<file path="config.mk">
export PLATFORM = ihp-sg13g2
export DESIGN_NAME = if_fetch_ctrl_flat
export DESIGN_NICKNAME = d
export VERILOG_FILES = /design/src/rtl/if_fetch_ctrl_if.sv /design/src/rtl/if_fetch_ctrl.sv /design/src/flat_wrapper.sv
export SDC_FILE = /design/constraint.sdc
export NUM_CORES = 1
export LEC_CHECK = 0
export BUFFER_PORTS_ARGS = -buffer_cell sg13g2_buf_2
export CELL_PAD_IN_SITES_DETAIL_PLACEMENT = 2
export CELL_PAD_IN_SITES_GLOBAL_PLACEMENT = 2
export CORE_MARGIN = 20
export CORE_UTILIZATION = 35
export DETAILED_ROUTE_END_ITERATION = 12
export GPL_TIMING_DRIVEN = 0
export PLACE_DENSITY = 0.85
export SLEW_MARGIN = 20
export SYNTH_ARGS = -nofsm -noshare
export SYNTH_HDL_FRONTEND = slang
export SYNTH_SLANG_ARGS = --single-unit
export TNS_END_PERCENT = 10
</file>
<file path="constraint.sdc">
create_clock -name clk -period 1.3 [get_ports clk]
set_input_delay 0.065 -clock clk [delete_from_list [all_inputs] [get_ports clk]]
set_output_delay 0.065 -clock clk [all_outputs]
set_load 0.01 [all_outputs]
</file>
<file path="src/rtl/if_fetch_ctrl_if.sv">
// rtl/if_fetch_ctrl_if.sv - byte-wide synchronous-read instruction memory bus
// Signals:
//   mem_rd     read strobe, one byte per strobed cycle
//   mem_addr   byte address, 0 whenever mem_rd is low
//   mem_rdata  read data, valid in the cycle after the strobe
// Modports: master (fetch sequencer side), slave (memory side).
interface if_fetch_ctrl_if;
    logic        mem_rd;
    logic [31:0] mem_addr;
    logic [7:0]  mem_rdata;

    modport master (
        output mem_rd,
        output mem_addr,
        input  mem_rdata
    );

    modport slave (
        input  mem_rd,
        input  mem_addr,
        output mem_rdata
    );
endinterface

</file>
<file path="src/rtl/if_fetch_ctrl.sv">
// rtl/if_fetch_ctrl.sv - IF-stage fetch sequencer assembling 32-bit instructions from byte reads
// Ports:
//   clk, rst          clock, synchronous active-low reset
//   pc, req_valid     fetch request for the instruction at pc
//   branch_taken      redirect; aborts any fetch and releases the IF freeze
//   hazard_freeze     downstream stall; holds a delivered instruction
//   mem               memory bus (master modport)
//   instr, instr_valid assembled big-endian instruction and its valid flag
//   freeze_if         IF-stage freeze (PC enable is ~freeze_if)
//   stall_cnt         saturating count of frozen cycles
module if_fetch_ctrl #(
    parameter int STALL_W = 16
) (
    input  logic                clk,
    input  logic                rst,
    input  logic [31:0]         pc,
    input  logic                req_valid,
    input  logic                branch_taken,
    input  logic                hazard_freeze,
    if_fetch_ctrl_if.master     mem,
    output logic [31:0]         instr,
    output logic                instr_valid,
    output logic                freeze_if,
    output logic [STALL_W-1:0]  stall_cnt
);

    typedef enum logic [1:0] {
        IDLE  = 2'd0,
        FETCH = 2'd1,
        DONE  = 2'd2
    } state_t;

    state_t      state;
    state_t      state_next;
    logic [2:0]  cnt;
    logic [31:0] pc_lat;
    logic        accept;
    logic        rd;

    always_ff @(posedge clk) begin
        if (!rst) begin
            state <= IDLE;
        end else begin
            state <= state_next;
        end
    end

    always_comb begin
        state_next  = state;
        accept      = 1'b0;
        instr_valid = 1'b0;
        freeze_if   = 1'b1;
        rd          = 1'b0;
        case (state)
            IDLE: begin
                if (req_valid && !branch_taken) begin
                    accept     = 1'b1;
                    state_next = FETCH;
                end
            end
            FETCH: begin
                rd = (cnt < 3'd4);
                if (branch_taken) begin
                    state_next = IDLE;
                end else if (cnt == 3'd4) begin
                    state_next = DONE;
                end
            end
            DONE: begin
                instr_valid = 1'b1;
                if (branch_taken || !hazard_freeze) begin
                    state_next = IDLE;
                end
            end
            default: state_next = IDLE;
        endcase
        if (branch_taken || (state == DONE && !hazard_freeze)) begin
            freeze_if = 1'b0;
        end
        // Reset overrides everything visible to the IF stage and the memory.
        if (!rst) begin
            rd        = 1'b0;
            freeze_if = 1'b1;
        end
    end

    assign mem.mem_rd   = rd;
    assign mem.mem_addr = rd ? (pc_lat + {29'd0, cnt}) : 32'd0;

    // Byte lane cnt-1 receives the data read in the previous cycle; a read
    // issued just before a branch returns while in IDLE and is dropped.
    always_ff @(posedge clk) begin
        if (!rst) begin
            cnt    <= 3'd0;
            pc_lat <= 32'd0;
            instr  <= 32'd0;
        end else if (accept) begin
            cnt    <= 3'd0;
            pc_lat <= pc;
            instr  <= 32'd0;
        end else if (state == FETCH && !branch_taken) begin
            cnt <= cnt + 3'd1;
            case (cnt)
                3'd1:    instr[31:24] <= mem.mem_rdata;
                3'd2:    instr[23:16] <= mem.mem_rdata;
                3'd3:    instr[15:8]  <= mem.mem_rdata;
                3'd4:    instr[7:0]   <= mem.mem_rdata;
                default: ;
            endcase
        end
    end

    always_ff @(posedge clk) begin
        if (!rst) begin
            stall_cnt <= '0;
        end else if (freeze_if && (stall_cnt != {STALL_W{1'b1}})) begin
            stall_cnt <= stall_cnt + 1'b1;
        end
    end

endmodule

</file>
<file path="src/flat_wrapper.sv">
// flat-port wrapper written by rule: the top's interface ports become plain ports
module if_fetch_ctrl_flat 
#(
    parameter int STALL_W = 16
)
  (clk, rst, pc, req_valid, branch_taken, hazard_freeze, instr, instr_valid, freeze_if, stall_cnt, mem_mem_rd, mem_mem_addr, mem_mem_rdata);
  if_fetch_ctrl_if mem_i ();
  input  logic clk;
  input  logic rst;
  input  logic [31:0] pc;
  input  logic req_valid;
  input  logic branch_taken;
  input  logic hazard_freeze;
  output logic [31:0] instr;
  output logic instr_valid;
  output logic freeze_if;
  output logic [STALL_W-1:0] stall_cnt;
  output wire logic [$bits(mem_i.mem_rd)-1:0] mem_mem_rd;
  output wire logic [$bits(mem_i.mem_addr)-1:0] mem_mem_addr;
  input wire logic [$bits(mem_i.mem_rdata)-1:0] mem_mem_rdata;
  assign mem_mem_rd = mem_i.mem_rd;
  assign mem_mem_addr = mem_i.mem_addr;
  assign mem_i.mem_rdata = mem_mem_rdata;
  if_fetch_ctrl #(.STALL_W(STALL_W)) u_core (.clk(clk), .rst(rst), .pc(pc), .req_valid(req_valid), .branch_taken(branch_taken), .hazard_freeze(hazard_freeze), .mem(mem_i), .instr(instr), .instr_valid(instr_valid), .freeze_if(freeze_if), .stall_cnt(stall_cnt));
endmodule
</file>
<file path="ihp-sg13g2_excerpts/config.mk">
# From ihp-sg13g2/config.mk (excerpt)
# The design's config.mk overrides what is set with ?=.
export DONT_USE_CELLS += \
sg13g2_lgcp_1 \
sg13g2_sighold \
sg13g2_slgcp_1 \
sg13g2_dfrbp_2
export MIN_ROUTING_LAYER    ?= Metal2
export MAX_ROUTING_LAYER    ?= Metal5
</file>
<file path="ihp-sg13g2_excerpts/tech.lef">
# From ihp-sg13g2/lef/sg13g2_tech.lef (excerpt)
LAYER Metal2
  TYPE ROUTING ;
  DIRECTION VERTICAL ;
  PITCH 0.48 ;
  WIDTH 0.20 ;
END Metal2
LAYER Metal3
  TYPE ROUTING ;
  DIRECTION HORIZONTAL ;
  PITCH 0.42 ;
  WIDTH 0.20 ;
END Metal3
LAYER Metal4
  TYPE ROUTING ;
  DIRECTION VERTICAL ;
  PITCH 0.48 ;
  WIDTH 0.20 ;
END Metal4
LAYER Metal5
  TYPE ROUTING ;
  DIRECTION HORIZONTAL ;
  PITCH 0.42 ;
  WIDTH 0.20 ;
END Metal5
# From ihp-sg13g2/lef/sg13g2_stdcell.lef (excerpt)
SITE CoreSite
  CLASS CORE ;
  SIZE 0.48 BY 3.78 ;
END CoreSite
</file>
<file path="ihp-sg13g2_excerpts/setRC.tcl">
# From ihp-sg13g2/setRC.tcl (excerpt)
# Resistance in kohm and capacitance in pF, per um of wire. Final timing uses extracted values instead.
set_layer_rc -layer Metal2 -resistance 2.53519E-03 -capacitance 1.69121E-04
set_layer_rc -layer Metal3 -resistance 1.54329E-03 -capacitance 1.82832E-04
set_layer_rc -layer Metal4 -resistance 6.31424E-04 -capacitance 1.66454E-04
set_layer_rc -layer Metal5 -resistance 6.84051E-04 -capacitance 8.57431E-05
set_wire_rc -signal -resistance 2.07259E-03 -capacitance 1.73072E-04
set_wire_rc -clock -resistance 2.48603E-03 -capacitance 1.44812E-04
</file>
<file path="ihp-sg13g2_excerpts/cells.lib">
/* Parts of the Liberty data used for synthesis and timing (excerpt, values as in the source).
   Cells: for some kinds of gate, the type with the most total area after synthesis of the first
   run. Some cells of the worst setup path after layout of the first run are included. Some of that
   path's arcs have their delay table, with only the index points near the path's slews and loads.
   Other cells, attributes and tables are omitted. */
/* ihp-sg13g2/lib/sg13g2_stdcell_typ_1p20V_25C.lib */
library (sg13g2_stdcell_typ_1p20V_25C) {
  delay_model : table_lookup;
  capacitive_load_unit (1,pf);
  leakage_power_unit : "1pW";
  time_unit : "1ns";
  voltage_unit : "1V";
  nom_temperature : 25;
  nom_voltage : 1.2;
  operating_conditions (sg13g2_stdcell_typ_1p20V_25C) {
    process : 1;
    temperature : 25;
    voltage : 1.2;
  }
  lu_table_template (TIMING_DELAY_7x7ds1) {
    variable_1 : input_net_transition;
    variable_2 : total_output_net_capacitance;
  }
  cell (sg13g2_a21oi_1) {
    area : 9.072;
    cell_leakage_power : 114.477;
    pin (Y) {
      direction : "output";
      function : "!((A1*A2)+B1)";
    }
    pin (A1) {
      direction : "input";
      capacitance : 0.00301392;
    }
    pin (A2) {
      direction : "input";
      capacitance : 0.00304949;
    }
    pin (B1) {
      direction : "input";
      capacitance : 0.00287829;
    }
  }
  cell (sg13g2_a21oi_2) {
    area : 14.5152;
    pin (Y) {
      direction : "output";
      function : "!((A1*A2)+B1)";
      timing () {
        related_pin : "A1";
        timing_sense : negative_unate;
        timing_type : combinational;
        cell_fall (TIMING_DELAY_7x7ds1) {
          index_1 ("0.0966, 0.174, 0.3294");
          index_2 ("0.001, 0.0468");
          values ( \
            "0.0637239, 0.17566", \
            "0.0806653, 0.212489", \
            "0.103948, 0.270867" \
          );
        }
      }
    }
    pin (A1) {
      direction : "input";
      capacitance : 0.00581304;
    }
    pin (A2) {
      direction : "input";
      capacitance : 0.00608028;
    }
    pin (B1) {
      direction : "input";
      capacitance : 0.00564011;
    }
  }
  cell (sg13g2_and4_1) {
    area : 14.5152;
    pin (X) {
      direction : "output";
      function : "(A*B*C*D)";
      timing () {
        related_pin : "D";
        timing_sense : positive_unate;
        timing_type : combinational;
        cell_rise (TIMING_DELAY_7x7ds1) {
          index_1 ("0.0186, 0.0966");
          index_2 ("0.001, 0.0234");
          values ( \
            "0.139669, 0.222515", \
            "0.167619, 0.250848" \
          );
        }
      }
    }
    pin (A) {
      direction : "input";
      capacitance : 0.00236977;
    }
    pin (B) {
      direction : "input";
      capacitance : 0.00249579;
    }
    pin (C) {
      direction : "input";
      capacitance : 0.00249119;
    }
    pin (D) {
      direction : "input";
      capacitance : 0.00249915;
    }
  }
  cell (sg13g2_buf_2) {
    area : 9.072;
    pin (X) {
      direction : "output";
      function : "A";
      timing () {
        related_pin : "A";
        timing_sense : positive_unate;
        timing_type : combinational;
        cell_fall (TIMING_DELAY_7x7ds1) {
          index_1 ("0.0186, 0.0966, 0.174");
          index_2 ("0.001, 0.0468");
          values ( \
            "0.0610477, 0.122568", \
            "0.0973287, 0.160149", \
            "0.121182, 0.185907" \
          );
        }
      }
    }
    pin (A) {
      direction : "input";
      capacitance : 0.00261926;
    }
  }
  cell (sg13g2_dfrbpq_1) {
    area : 48.9888;
    cell_leakage_power : 510.516;
    pin (Q) {
      direction : "output";
      function : "IQ";
    }
    pin (CLK) {
      direction : "input";
      capacitance : 0.00276968;
    }
    pin (D) {
      direction : "input";
      capacitance : 0.00141962;
    }
    pin (RESET_B) {
      direction : "input";
      capacitance : 0.00508666;
    }
    ff (IQ,IQN) {
      clear : "RESET_B'";
      clocked_on : "CLK";
      next_state : "D";
    }
  }
  cell (sg13g2_dfrbpq_2) {
    area : 50.8032;
    pin (Q) {
      direction : "output";
      function : "IQ";
      timing () {
        related_pin : "CLK";
        timing_sense : non_unate;
        timing_type : rising_edge;
        cell_rise (TIMING_DELAY_7x7ds1) {
          index_1 ("0.0186, 0.0966");
          index_2 ("0.001, 0.0468, 0.078");
          values ( \
            "0.167479, 0.239245, 0.282804", \
            "0.205028, 0.276785, 0.320311" \
          );
        }
      }
    }
    pin (CLK) {
      direction : "input";
      capacitance : 0.00277906;
    }
    pin (D) {
      direction : "input";
      capacitance : 0.00142328;
    }
    pin (RESET_B) {
      direction : "input";
      capacitance : 0.00513072;
    }
    ff (IQ,IQN) {
      clear : "RESET_B'";
      clocked_on : "CLK";
      next_state : "D";
    }
  }
  cell (sg13g2_mux2_1) {
    area : 18.144;
    cell_leakage_power : 246.339;
    pin (X) {
      direction : "output";
      function : "(!S*A0)+(S*A1)";
    }
    pin (A0) {
      direction : "input";
      capacitance : 0.00278055;
    }
    pin (A1) {
      direction : "input";
      capacitance : 0.00288461;
    }
    pin (S) {
      direction : "input";
      capacitance : 0.00505031;
    }
  }
  cell (sg13g2_nand2_1) {
    area : 7.2576;
    cell_leakage_power : 81.2456;
    pin (Y) {
      direction : "output";
      function : "!(A*B)";
    }
    pin (A) {
      direction : "input";
      capacitance : 0.00288593;
    }
    pin (B) {
      direction : "input";
      capacitance : 0.00297812;
    }
  }
  cell (sg13g2_nand4_1) {
    area : 10.8864;
    pin (Y) {
      direction : "output";
      function : "!(A*B*C*D)";
      timing () {
        related_pin : "D";
        timing_sense : negative_unate;
        timing_type : combinational;
        cell_fall (TIMING_DELAY_7x7ds1) {
          index_1 ("0.0186, 0.0966");
          index_2 ("0.001, 0.0234, 0.039");
          values ( \
            "0.0829563, 0.26089, 0.383439", \
            "0.108794, 0.289985, 0.412895" \
          );
        }
      }
    }
    pin (A) {
      direction : "input";
      capacitance : 0.00287103;
    }
    pin (B) {
      direction : "input";
      capacitance : 0.00301034;
    }
    pin (C) {
      direction : "input";
      capacitance : 0.00302907;
    }
    pin (D) {
      direction : "input";
      capacitance : 0.00299934;
    }
  }
  cell (sg13g2_o21ai_1) {
    area : 9.072;
    pin (Y) {
      direction : "output";
      function : "!((A1+A2)*B1)";
      timing () {
        related_pin : "A1";
        timing_sense : negative_unate;
        timing_type : combinational;
        cell_rise (TIMING_DELAY_7x7ds1) {
          index_1 ("0.0186, 0.0966");
          index_2 ("0.001, 0.0234, 0.039");
          values ( \
            "0.0668415, 0.223627, 0.330984", \
            "0.0953483, 0.256032, 0.363672" \
          );
        }
      }
    }
    pin (A1) {
      direction : "input";
      capacitance : 0.00337155;
    }
    pin (A2) {
      direction : "input";
      capacitance : 0.0033406;
    }
    pin (B1) {
      direction : "input";
      capacitance : 0.00320963;
    }
  }
}
</file>
=== Yosys cells after proc, flatten, opt, wreduce, memory -nomap -nowiden ===
Cells that the tools add are included.

* Flip-flop bits (word level): 85
* Bits in latches: 0
* Memory bits (writable): 0
* Memory bits (read-only): 0
* Input bits: 45
* Output and inout bits: 83
* Logic and storage cells: 51
* Memories kept: 0

* $add $sub $neg: 3
* $mul: 0
* Divide/modulo/power cells: 0
* Order comparisons: 1
* Equality and inequality tests: 10
* Shift operators: 0
* Muxes and demuxes: 13
* Bitwise gates (word level): 1
* Reductions and logical operators: 15

{| class="wikitable"
|+ Operators with widths
! operator !! number
|-
| $add A32 B3 Y32 || 1
|-
| $mux W32 || 1
|-
| $add A16 B1 Y16 const B || 1
|-
| $ne A16 B16 Y1 const B || 1
|-
| $mux W2 || 4
|-
| $reduce_and A2 Y1 || 4
|-
| $mux W1 || 7
|-
| $eq A3 B2 Y1 const B || 2
|-
| $pmux W2 S3 || 1
|-
| $logic_and A1 B1 Y1 || 4
|-
| $ne A2 B1 Y1 const B || 2
|-
| $add A3 B1 Y3 const B || 1
|-
| $eq A3 B1 Y1 const B || 1
|-
| $eq A3 B3 Y1 const B || 1
|-
| $lt A3 B3 Y1 const B || 1
|-
| $ne A3 B2 Y1 const B || 1
|-
| $reduce_and A3 Y1 || 1
|-
| $eq A2 B1 Y1 const B || 1
|-
| $eq A2 B2 Y1 const B || 1
|-
| $logic_not A1 Y1 || 2
|-
| $logic_not A2 Y1 || 1
|-
| $logic_or A1 B1 Y1 || 2
|-
| $reduce_or A2 Y1 || 1
|-
| $not A1 Y1 || 1
|}

=== Longest topological paths before layout ===
Gate-level depths: netlist of the first run.

* Depth in word-level cells: 6
* Mapped depth: 9
* Depth with buffers taken out: 6

=== Worst setup path before layout of the first run ===
OpenSTA, ideal clock, no wires.

* Path type: reg-to-reg
* Start: register u_core.stall_cnt[2]
* End: register u_core.stall_cnt[11]
* Library setup time: 127 ps
* Data arrival time: 1061 ps
* Data required time: 1173 ps
* Path slack: 112 ps
* Stages on the path, launching flop included: 8
* Path buffers: 2
* Clock period less this slack: 1188 ps
* Path through: dfrbpq_1 > and4_1 > and4_1 > buf_1 > nand3_1 > buf_4 > or4_1 > o21ai_1

* Word-level cells in the longest chain between the ends: 2
* Elaborated cells between the ends (all ways): 3
* Classes of those cells: add/sub: 1; eq/ne: 1; reduce/logical: 1

{| class="wikitable"
|+ Ends and longest elaborated chain
! element !! RTL line !! RTL
|-
| start: declaration || if_fetch_ctrl.sv:24 || <nowiki>output logic [STALL_W-1:0] stall_cnt</nowiki>
|-
| start signal: assignment || if_fetch_ctrl.sv:117 || <nowiki>stall_cnt <= stall_cnt + 1'b1;</nowiki>
|-
| branches (longest 2 deep; another with $add A16 B1 Y16) || - ||
|}

Parallel ways; which one is timed is not known.
A chain may end at the register's enable or synchronous reset.

=== Final worst setup path of the first run ===
* Start: register u_core.pc_lat[11]
* End: output mem_mem_addr[24]

* Word-level cells in the longest chain between the ends: 2

{| class="wikitable"
|+ Ends and longest elaborated chain
! element !! RTL line !! RTL
|-
| start: declaration || if_fetch_ctrl.sv:36 || <nowiki>logic [31:0] pc_lat;</nowiki>
|-
| start signal: assignment || if_fetch_ctrl.sv:99 || <nowiki>pc_lat <= pc;</nowiki>
|-
| $add A32 B3 Y32 || if_fetch_ctrl.sv:88 || <nowiki>assign mem.mem_addr = rd ? (pc_lat + {29'd0, cnt}) : 32'd0;</nowiki>
|-
| $mux W32 || if_fetch_ctrl.sv:88 ||
|-
| end: declaration || flat_wrapper.sv:19 || <nowiki>output wire logic [$bits(mem_i.mem_addr)-1:0] mem_mem_addr;</nowiki>
|}

Every way passes these cells.

=== Cells and area after synthesis of the first run, for the excerpt's cell types ===
{| class="wikitable"
|+ Cells by type
! cell type !! number !! area of all instances (um^2)
|-
| dfrbpq_1 || 85 || 4164.0
|-
| nand2_1 || 84 || 609.6
|-
| mux2_1 || 33 || 598.8
|-
| a21oi_1 || 52 || 471.7
|-
| o21ai_1 || 26 || 235.9
|-
| nand4_1 || 18 || 196.0
|-
| and4_1 || 8 || 116.1
|-
| a21oi_2 || 4 || 58.1
|-
| buf_2 || 6 || 54.4
|-
| other types (29) || 216 || 2228.0
|-
| total || 532 || 8732.7
|}

=== Worst setup path after layout of the first run, arc by arc ===
Extracted parasitics: loads include the wires, and delays are computed at the effective capacitance, not at the whole load.

* Path type: reg-to-output
* Clock arrival at the launching flip-flop: 0.2988 ns

{| class="wikitable"
|+ Arc by arc
! cell type !! arc !! transitions !! wire delay to the input (ns) !! input transition (ns) !! fanout !! output load (pF) !! cell delay (ns)
|-
| dfrbpq_2 || CLK->Q || rise->rise || 0.0000 || 0.0300 || 4 || 0.0191 || 0.2012
|-
| and4_1 || D->X || rise->rise || 0.0002 || 0.0511 || 2 || 0.0092 || 0.1818
|-
| and4_2 || A->X || rise->rise || 0.0001 || 0.0608 || 3 || 0.0118 || 0.1830
|-
| nand4_1 || D->Y || rise->fall || 0.0001 || 0.0577 || 1 || 0.0072 || 0.1452
|-
| buf_4 || A->X || fall->fall || 0.0001 || 0.1162 || 2 || 0.0227 || 0.1214
|-
| buf_16 || A->X || fall->fall || 0.0004 || 0.0343 || 6 || 0.0427 || 0.0778
|-
| buf_16 || A->X || fall->fall || 0.0010 || 0.0241 || 3 || 0.0303 || 0.0709
|-
| buf_16 || A->X || fall->fall || 0.0004 || 0.0217 || 8 || 0.0514 || 0.0733
|-
| o21ai_1 || A1->Y || fall->rise || 0.0005 || 0.0251 || 1 || 0.0079 || 0.1176
|-
| a21oi_2 || A1->Y || rise->fall || 0.0001 || 0.1105 || 1 || 0.0081 || 0.0846
|-
| buf_2 || A->X || fall->fall || 0.0001 || 0.0570 || 1 || 0.0155 || 0.0984
|}

* Data arrival time: 1.6572 ns
* Data required time: 1.2350 ns
* Path slack: -0.4222 ns

==> results.toml, run 1 <==
[status]
outcome = "complete, but fails checks"
violations = "max-fanout violations, negative setup slack"

[timing]
layout_min_cycle_time_ps = 1720
fin_skew_ps = 3.82
finalMaxSlewViolations = 0
hold_viol = 0
worstMarginPinSlew_ps = 384
setup_ws_ps = -422
fin_crit_sh_pct = 132
finalSetupViolCount = 31
drv_fanout = 1
slew_headroom_pct = 84.7
setup_tns_ps = -8730
fmax_ghz = 0.581
rsz0062_at_grt = "yes"
hold_ws_ps = 28.9

[layout]
nets = 856
area_delta_synth_final_pct = 40.2
antenna_cells = 0
final_util_pct = 50.2
fillers = 1583
final_layout_size_suffix_gt1_share_pct = 28.9

[worst_setup_path]
worstSetupEndpointType = "output port"
worstReg2RegStart = "u_core.stall_cnt[2]"
worstSetupPathType = "flip-flop to output port"
r2r_end = "u_core.stall_cnt[9]"
worstSetupStartpointType = "flip-flop"
cp_slowest_stage_delay_ps = 200
crit_required_ps = 1240
r2r_slack_ps = 60
path_common_cell = "buf_16"
slowest_stage = "dfrbpq_2"
crit_cells = 10
critPathTopFamily = "simple AND/OR/NAND/NOR gates"
crit_chain = "and4_1 -> and4_2 -> nand4_1 -> buf_4 -> buf_16 -> buf_16 -> buf_16 -> o21ai_1 -> a21oi_2 -> buf_2"
crit_fanout = 8
ff2ff_path_depth = 7
path_buf_inv = 5
arrival_ps = 1660

[pwr]
seq_power_share_pct = 53.5
power_density_nw_per_um2 = 559
peakVddDrop_v = 0.0153
pwr-share-comb_pct = 5.9
p_leak_nw = 814
power.share.clock_pct = 40.6
netSwitchingPower_mw = 1.16
switching_share_pct = 16.9
power.internal_mw = 5.69

[routing]
drcViolationCount = 0
dr.pass1.iters = 4
num_vias = 4559
wire_per_inst_um = 30.7
drtIter0Drc = 238
antenna_left = 0
totalWireLength_um = 25200
viasPerCell = 5.56

[floorplan]
die_area_um2 = 39200
fp-row-count = 41
core_um2 = 24400
tap_cells = 0
die_width_um = 198
die_h_um = 198
io_pins = 128
start_util_pct = 35.8

[global_route]
grt_overflow = 0
grt_pass1_wl_um = 38100
grtUsageTotal_pct = 8.68
grt_max_degree = 17
antenna_found_initial = 0
grt_pass1_vias = 5113

[yosys]
synth-compound-area-share_pct = 9.18
ys_types = 38
synth-seq-area-share_pct = 47.7
synth_comb_area_leader = "simple AND/OR/NAND/NOR gates"
ys_top_cells_by_count = "85 x dfrbpq_1, 84 x nand2_1, 52 x a21oi_1, 42 x and2_1, 34 x nor2_1"
ys_top_cells_by_area = "dfrbpq_1 48%, nand2_1 7.0%, mux2_1 6.9%"
synth_ff_type = "dfrbpq_1"
synth_area_um2 = 8730
synth_top_area_cell = "dfrbpq_1"
avgSynthCellArea_um2 = 16.4
synthXorXnorAreaFrac_pct = 3.82
synth_cells = 532
yosys.area_share.simple_pct = 26.5
synth-seq-cells = 85
synth.most_common_cell = "dfrbpq_1"
muxShareOfSynthArea_pct = 7.09
yosysTopAreaCellShare_pct = 47.7
yosysWarnings = 1

[place]
port_buffers = 126
place_congestion = 0.523
dpl.hpwl_um = 18400

[cts]
cts_tree = "built"
clock_sinks = 85
clockBufferDepth = 2
htreeDepth = 4
clock_latency_ps = 300
cts-root-buf = "buf_8"
numCtsBuffers = 17
cts.clk_slew.worst_paths_ps = 30

[min_path]
worst_hold_path_type = "primary input to flip-flop"
hold_path_end = "u_core.pc_lat[12]"
hp-start = "pc[12]"
hold_depth = 3

[flow_run]
drv_cap = 0
==> how the worst max path moves through the flow <==
| stage | startpoint | to | slack (ps) |
|---|---|---|---|
| floorplan | u_core.stall_cnt[2] | u_core.stall_cnt[11] | 110 |
| global placement | u_core.state[0] | mem_mem_addr[1] | -90 |
| detailed placement | u_core.pc_lat[6] | mem_mem_addr[27] | -510 |
| CTS | u_core.pc_lat[9] | mem_mem_addr[27] | -440 |
| global route | u_core.pc_lat[5] | mem_mem_addr[24] | -530 |
| finish | u_core.pc_lat[11] | mem_mem_addr[24] | -420 |
==> registers in the layout, summed over array words and instances, names as in the netlist <==
register / cells
u_core.state: 2
u_core.instr: 32
u_core.pc_lat: 32
u_core.stall_cnt: 16
u_core.cnt: 3
==> power groups by stage <==
stage          combinational (mW)  sequential, mW  clock [mW]
2_1_floorplan               0.204            3.68           0
6_report                    0.402            3.66        2.78
4_1_cts                     0.384            3.66        2.83
5_1_grt                     0.441            3.67        2.93
3_3_place_gp                0.313            3.69           0
3_5_place_dp                0.335            3.69           0
==> cell families (layout without fill, tap and decap cells) <==
family                    count (synthesis)  in the layout
xor gates and xnor gates                 23             23
and+or+nand+nor                         253            253
other                                     1             85
DFF                                      85             85
buffers and inverters                    51            255
AOI/OAI and AO/OA                        85             85
muxes                                    34             34
==> placed cells by master (no fill, tap or decap), drive strengths merged <==
master / Yosys / layout
nor2: 35 / 35
nor3: 12 / 12
o21ai: 26 / 26
mux2: 34 / 34
inv: 12 / 23
nand4: 18 / 18
nor2b: 4 / 4
nand2b: 1 / 1
nor4: 5 / 5
tiehi: 1 / 85
a22oi: 1 / 1
or2: 2 / 2
nand2: 84 / 84
and3: 4 / 4
xor2: 5 / 5
and4: 9 / 9
dfrbpq: 85 / 85
nand3b: 2 / 2
buf: 39 / 222
or3: 17 / 17
and2: 42 / 42
or4: 2 / 2
xnor2: 18 / 18
a21o: 2 / 2
nand3: 16 / 16
a21oi: 56 / 56
dlygate4sd3: 0 / 10
==> tightest hold or removal path, delay by kind of cell <==
family	cells	cell delay, ps
and+or+nand+nor	1	70
buffers and inverters	1	60
muxes	1	100
==> area by class of cell <==
type | count | area, um2 | area share (%)
plain buffers | 37 | 499 | 4.07
clock inverters | 11 | 59.9 | 0.489
clock buffers | 17 | 749 | 6.12
repair buffers | 178 | 1890 | 15.4
tie cells | 85 | 617 | 5.04
flip-flops and latches | 85 | 4190 | 34.2
inverters | 12 | 70.8 | 0.578
multi-input cells | 395 | 4180 | 34.1
==> per-layer routing <==
layer / track usage, % / up-vias / wire length [um]
Metal1: - / 2375 / -
Metal2: 23.6 / 2130 / 14800
Metal3: 12.4 / 54 / 10000
Metal4: 0 / 0 / 315
Metal5: 0 / - / 0
==> through the flow <==
| stage | cells | power (mW) | area, um2 | worst slack (ps) |
|---|---|---|---|---|
| after floorplan | 616 | 3.88 | 9340 | 112 |
| after global placement | 742 | 4.00 | 10500 | -93.7 |
| after global routing | 820 | 7.04 | 12200 | -531 |
| after detailed placement | 761 | 4.02 | 10600 | -513 |
| after CTS | 813 | 6.87 | 12100 | -436 |
| final | 820 | 6.85 | 12200 | -422 |
==> timing repair <==
action	4_1_cts	5_1_grt
endpoints found under the setup margin	89	97
pin swaps	31	21
setup buffers	15	9
gates cloned	0	0
hold buffers	10	0
endpoints found under the hold margin	31	0
resized for setup	62	34
Power figures use the tool's default switching activity.
==> inputs of run 2 (changes only) <==
--- a/config.mk
+++ b/config.mk
@@ -9,10 +9,11 @@
 export CELL_PAD_IN_SITES_DETAIL_PLACEMENT = 2
 export CELL_PAD_IN_SITES_GLOBAL_PLACEMENT = 2
 export CORE_MARGIN = 20
-export CORE_UTILIZATION = 35
+export CORE_UTILIZATION = 28
 export DETAILED_ROUTE_END_ITERATION = 12
+export GPL_ROUTABILITY_DRIVEN = 0
 export GPL_TIMING_DRIVEN = 0
-export PLACE_DENSITY = 0.85
+export PLACE_DENSITY = 0.71
 export SLEW_MARGIN = 20
 export SYNTH_ARGS = -nofsm -noshare
 export SYNTH_HDL_FRONTEND = slang
==> constraint.sdc (replaced) <==
create_clock -name clk -period 2 [get_ports clk]
set_input_delay 0.1 -clock clk [delete_from_list [all_inputs] [get_ports clk]]
set_output_delay 0.1 -clock clk [all_outputs]
set_load 0.01 [all_outputs]
==> results.toml, run 2 (synthesis gave the netlist of run 1 again) <==
[timing]
finalSetupViolCount = 0
fin_crit_sh_pct = 94.2
worstMarginPinSlew_ps = 462
fmax_ghz = 0.531
hold_viol = 0
layout_min_cycle_time_ps = 1880
slew_headroom_pct = 81.6
finalMaxSlewViolations = 0
drv_fanout = 1
setup_tns_ps = 0
setup_ws_ps = 116
rsz0062_at_grt = "yes"
fin_skew_ps = 5.75

[floorplan]
fp-row-count = 46
die_area_um2 = 46900
core_um2 = 30600
die_width_um = 217
start_util_pct = 28.5
io_pins = 128
die_h_um = 217
tap_cells = 0

[cts]
clock_latency_ps = 300
htreeDepth = 4
clockBufferDepth = 2
numCtsBuffers = 17
cts.clk_slew.worst_paths_ps = 30
cts-root-buf = "buf_8"
clock_sinks = 85
cts_tree = "built"

[worst_setup_path]
slowest_stage = "and4_2"
ff2ff_path_depth = 8
worstReg2RegStart = "u_core.state[1]"
r2r_slack_ps = 570
cp_slowest_stage_delay_ps = 200
r2r_end = "u_core.instr[16]"
crit_fanout = 8
worstSetupEndpointType = "output port"
crit_chain = "buf_8 -> and4_2 -> and4_2 -> nand4_1 -> buf_4 -> buf_8 -> buf_16 -> buf_4 -> o21ai_1 -> a21oi_2 -> buf_2"
worstSetupStartpointType = "flip-flop"
crit_required_ps = 1900
arrival_ps = 1780
worstSetupPathType = "flip-flop to output port"

[global_route]
antenna_found_initial = 0
grtUsageTotal_pct = 6.87
grt_pass1_vias = 4911
grt_overflow = 0
grt_max_degree = 17
grt_pass1_wl_um = 36300

[pwr]
p_leak_nw = 1220
peakVddDrop_v = 0.00900
power_density_nw_per_um2 = 380

[routing]
drtIter0Drc = 137
drcViolationCount = 0
wire_per_inst_um = 30.1
dr.pass1.iters = 4
antenna_left = 0
viasPerCell = 5.42
num_vias = 4342
totalWireLength_um = 24100

[place]
preCtsSetupSlack_ps = 158
dpl-instance-area_um2 = 10600
place_inst = 761
dpl.hpwl_um = 19100
port_buffers = 126

[flow_run]
drv_cap = 0

[status]
outcome = "complete, but fails checks"
violations = "max-fanout violations"

[min_path]
hold_depth = 3
worst_hold_path_type = "primary input to flip-flop"
hold_path_end = "u_core.instr[28]"
hp-start = "mem_mem_rdata[4]"

[layout]
final_util_pct = 38.0
antenna_cells = 0
final_layout_size_suffix_gt1_share_pct = 23.3
final_common_cell = "buf_2"
nets = 837
largestRegisters = "u_core.instr: 32 flops, u_core.pc_lat: 32 flops, u_core.stall_cnt: 16 flops"
instances_no_fill = 801
final_area_um2 = 11600
final_cell_mix = "136 x buf_2, 85 x tiehi, 83 x dfrbpq_1, 82 x nand2_1, 51 x a21oi_1"
area_delta_synth_final_pct = 33.4
==> run 2: critical path: cells and delay by family (launching register included) <==
family                 cells  cell delay (ps)
AO/OA/AOI/OAI              2              210
buffers and inverters      6              560
flip-flops                 1              190
AND/OR/NAND/NOR            3              520
==> run 2: cell type report <==
class | count | area (um2)
buffer | 39 | 425
clock buffer | 17 | 749
timing repair buffer | 157 | 1470
tie | 85 | 617
inverter | 12 | 65.3
multi-input combinational | 395 | 4090
clock inverter | 11 | 59.9
sequential | 85 | 4170
fill | 2110 | 19000
==> run 2: through the flow <==
step                hold WS [ps]  power [mW]
CTS                         8.38        4.47
global placement             268        2.60
global route                6.76        4.57
detailed placement           269        2.62
floorplan                    158        2.52
finish                      16.6        4.42
==> run 2: metal layers <==
| layer | GRT usage (%) | vias up | wire (um) |
|---|---|---|---|
| Metal5 | 0 | - | 0 |
| Metal4 | 0 | 0 | 83 |
| Metal3 | 10.9 | 18 | 10600 |
| Metal2 | 17.2 | 2000 | 13400 |
| Metal1 | - | 2324 | - |
==> run 2: worst max-delay path by stage <==
stage                      startpoint                to
global placement      u_core.state[0]   mem_mem_addr[8]
CTS                  u_core.pc_lat[9]  mem_mem_addr[17]
global route         u_core.pc_lat[9]  mem_mem_addr[30]
floorplan            u_core.pc_lat[9]  mem_mem_addr[31]
detailed placement  u_core.pc_lat[10]  mem_mem_addr[17]
finish               u_core.pc_lat[9]  mem_mem_addr[17]
==> run 2: what timing repair did <==
item	CTS	global route
gates resized for setup	5	12
setup buffers	1	3
pin swaps	4	3
hold buffers	8	0
hold endpoints to repair	19	0
setup endpoints to repair	13	21
==> run 2: power by group <==
| part | switching [mW] | internal, mW |
|---|---|---|
| Combinational | 0.118 | 0.112 |
| Clock | 0.598 | 1.21 |
| Sequential | 0.0289 | 2.35 |
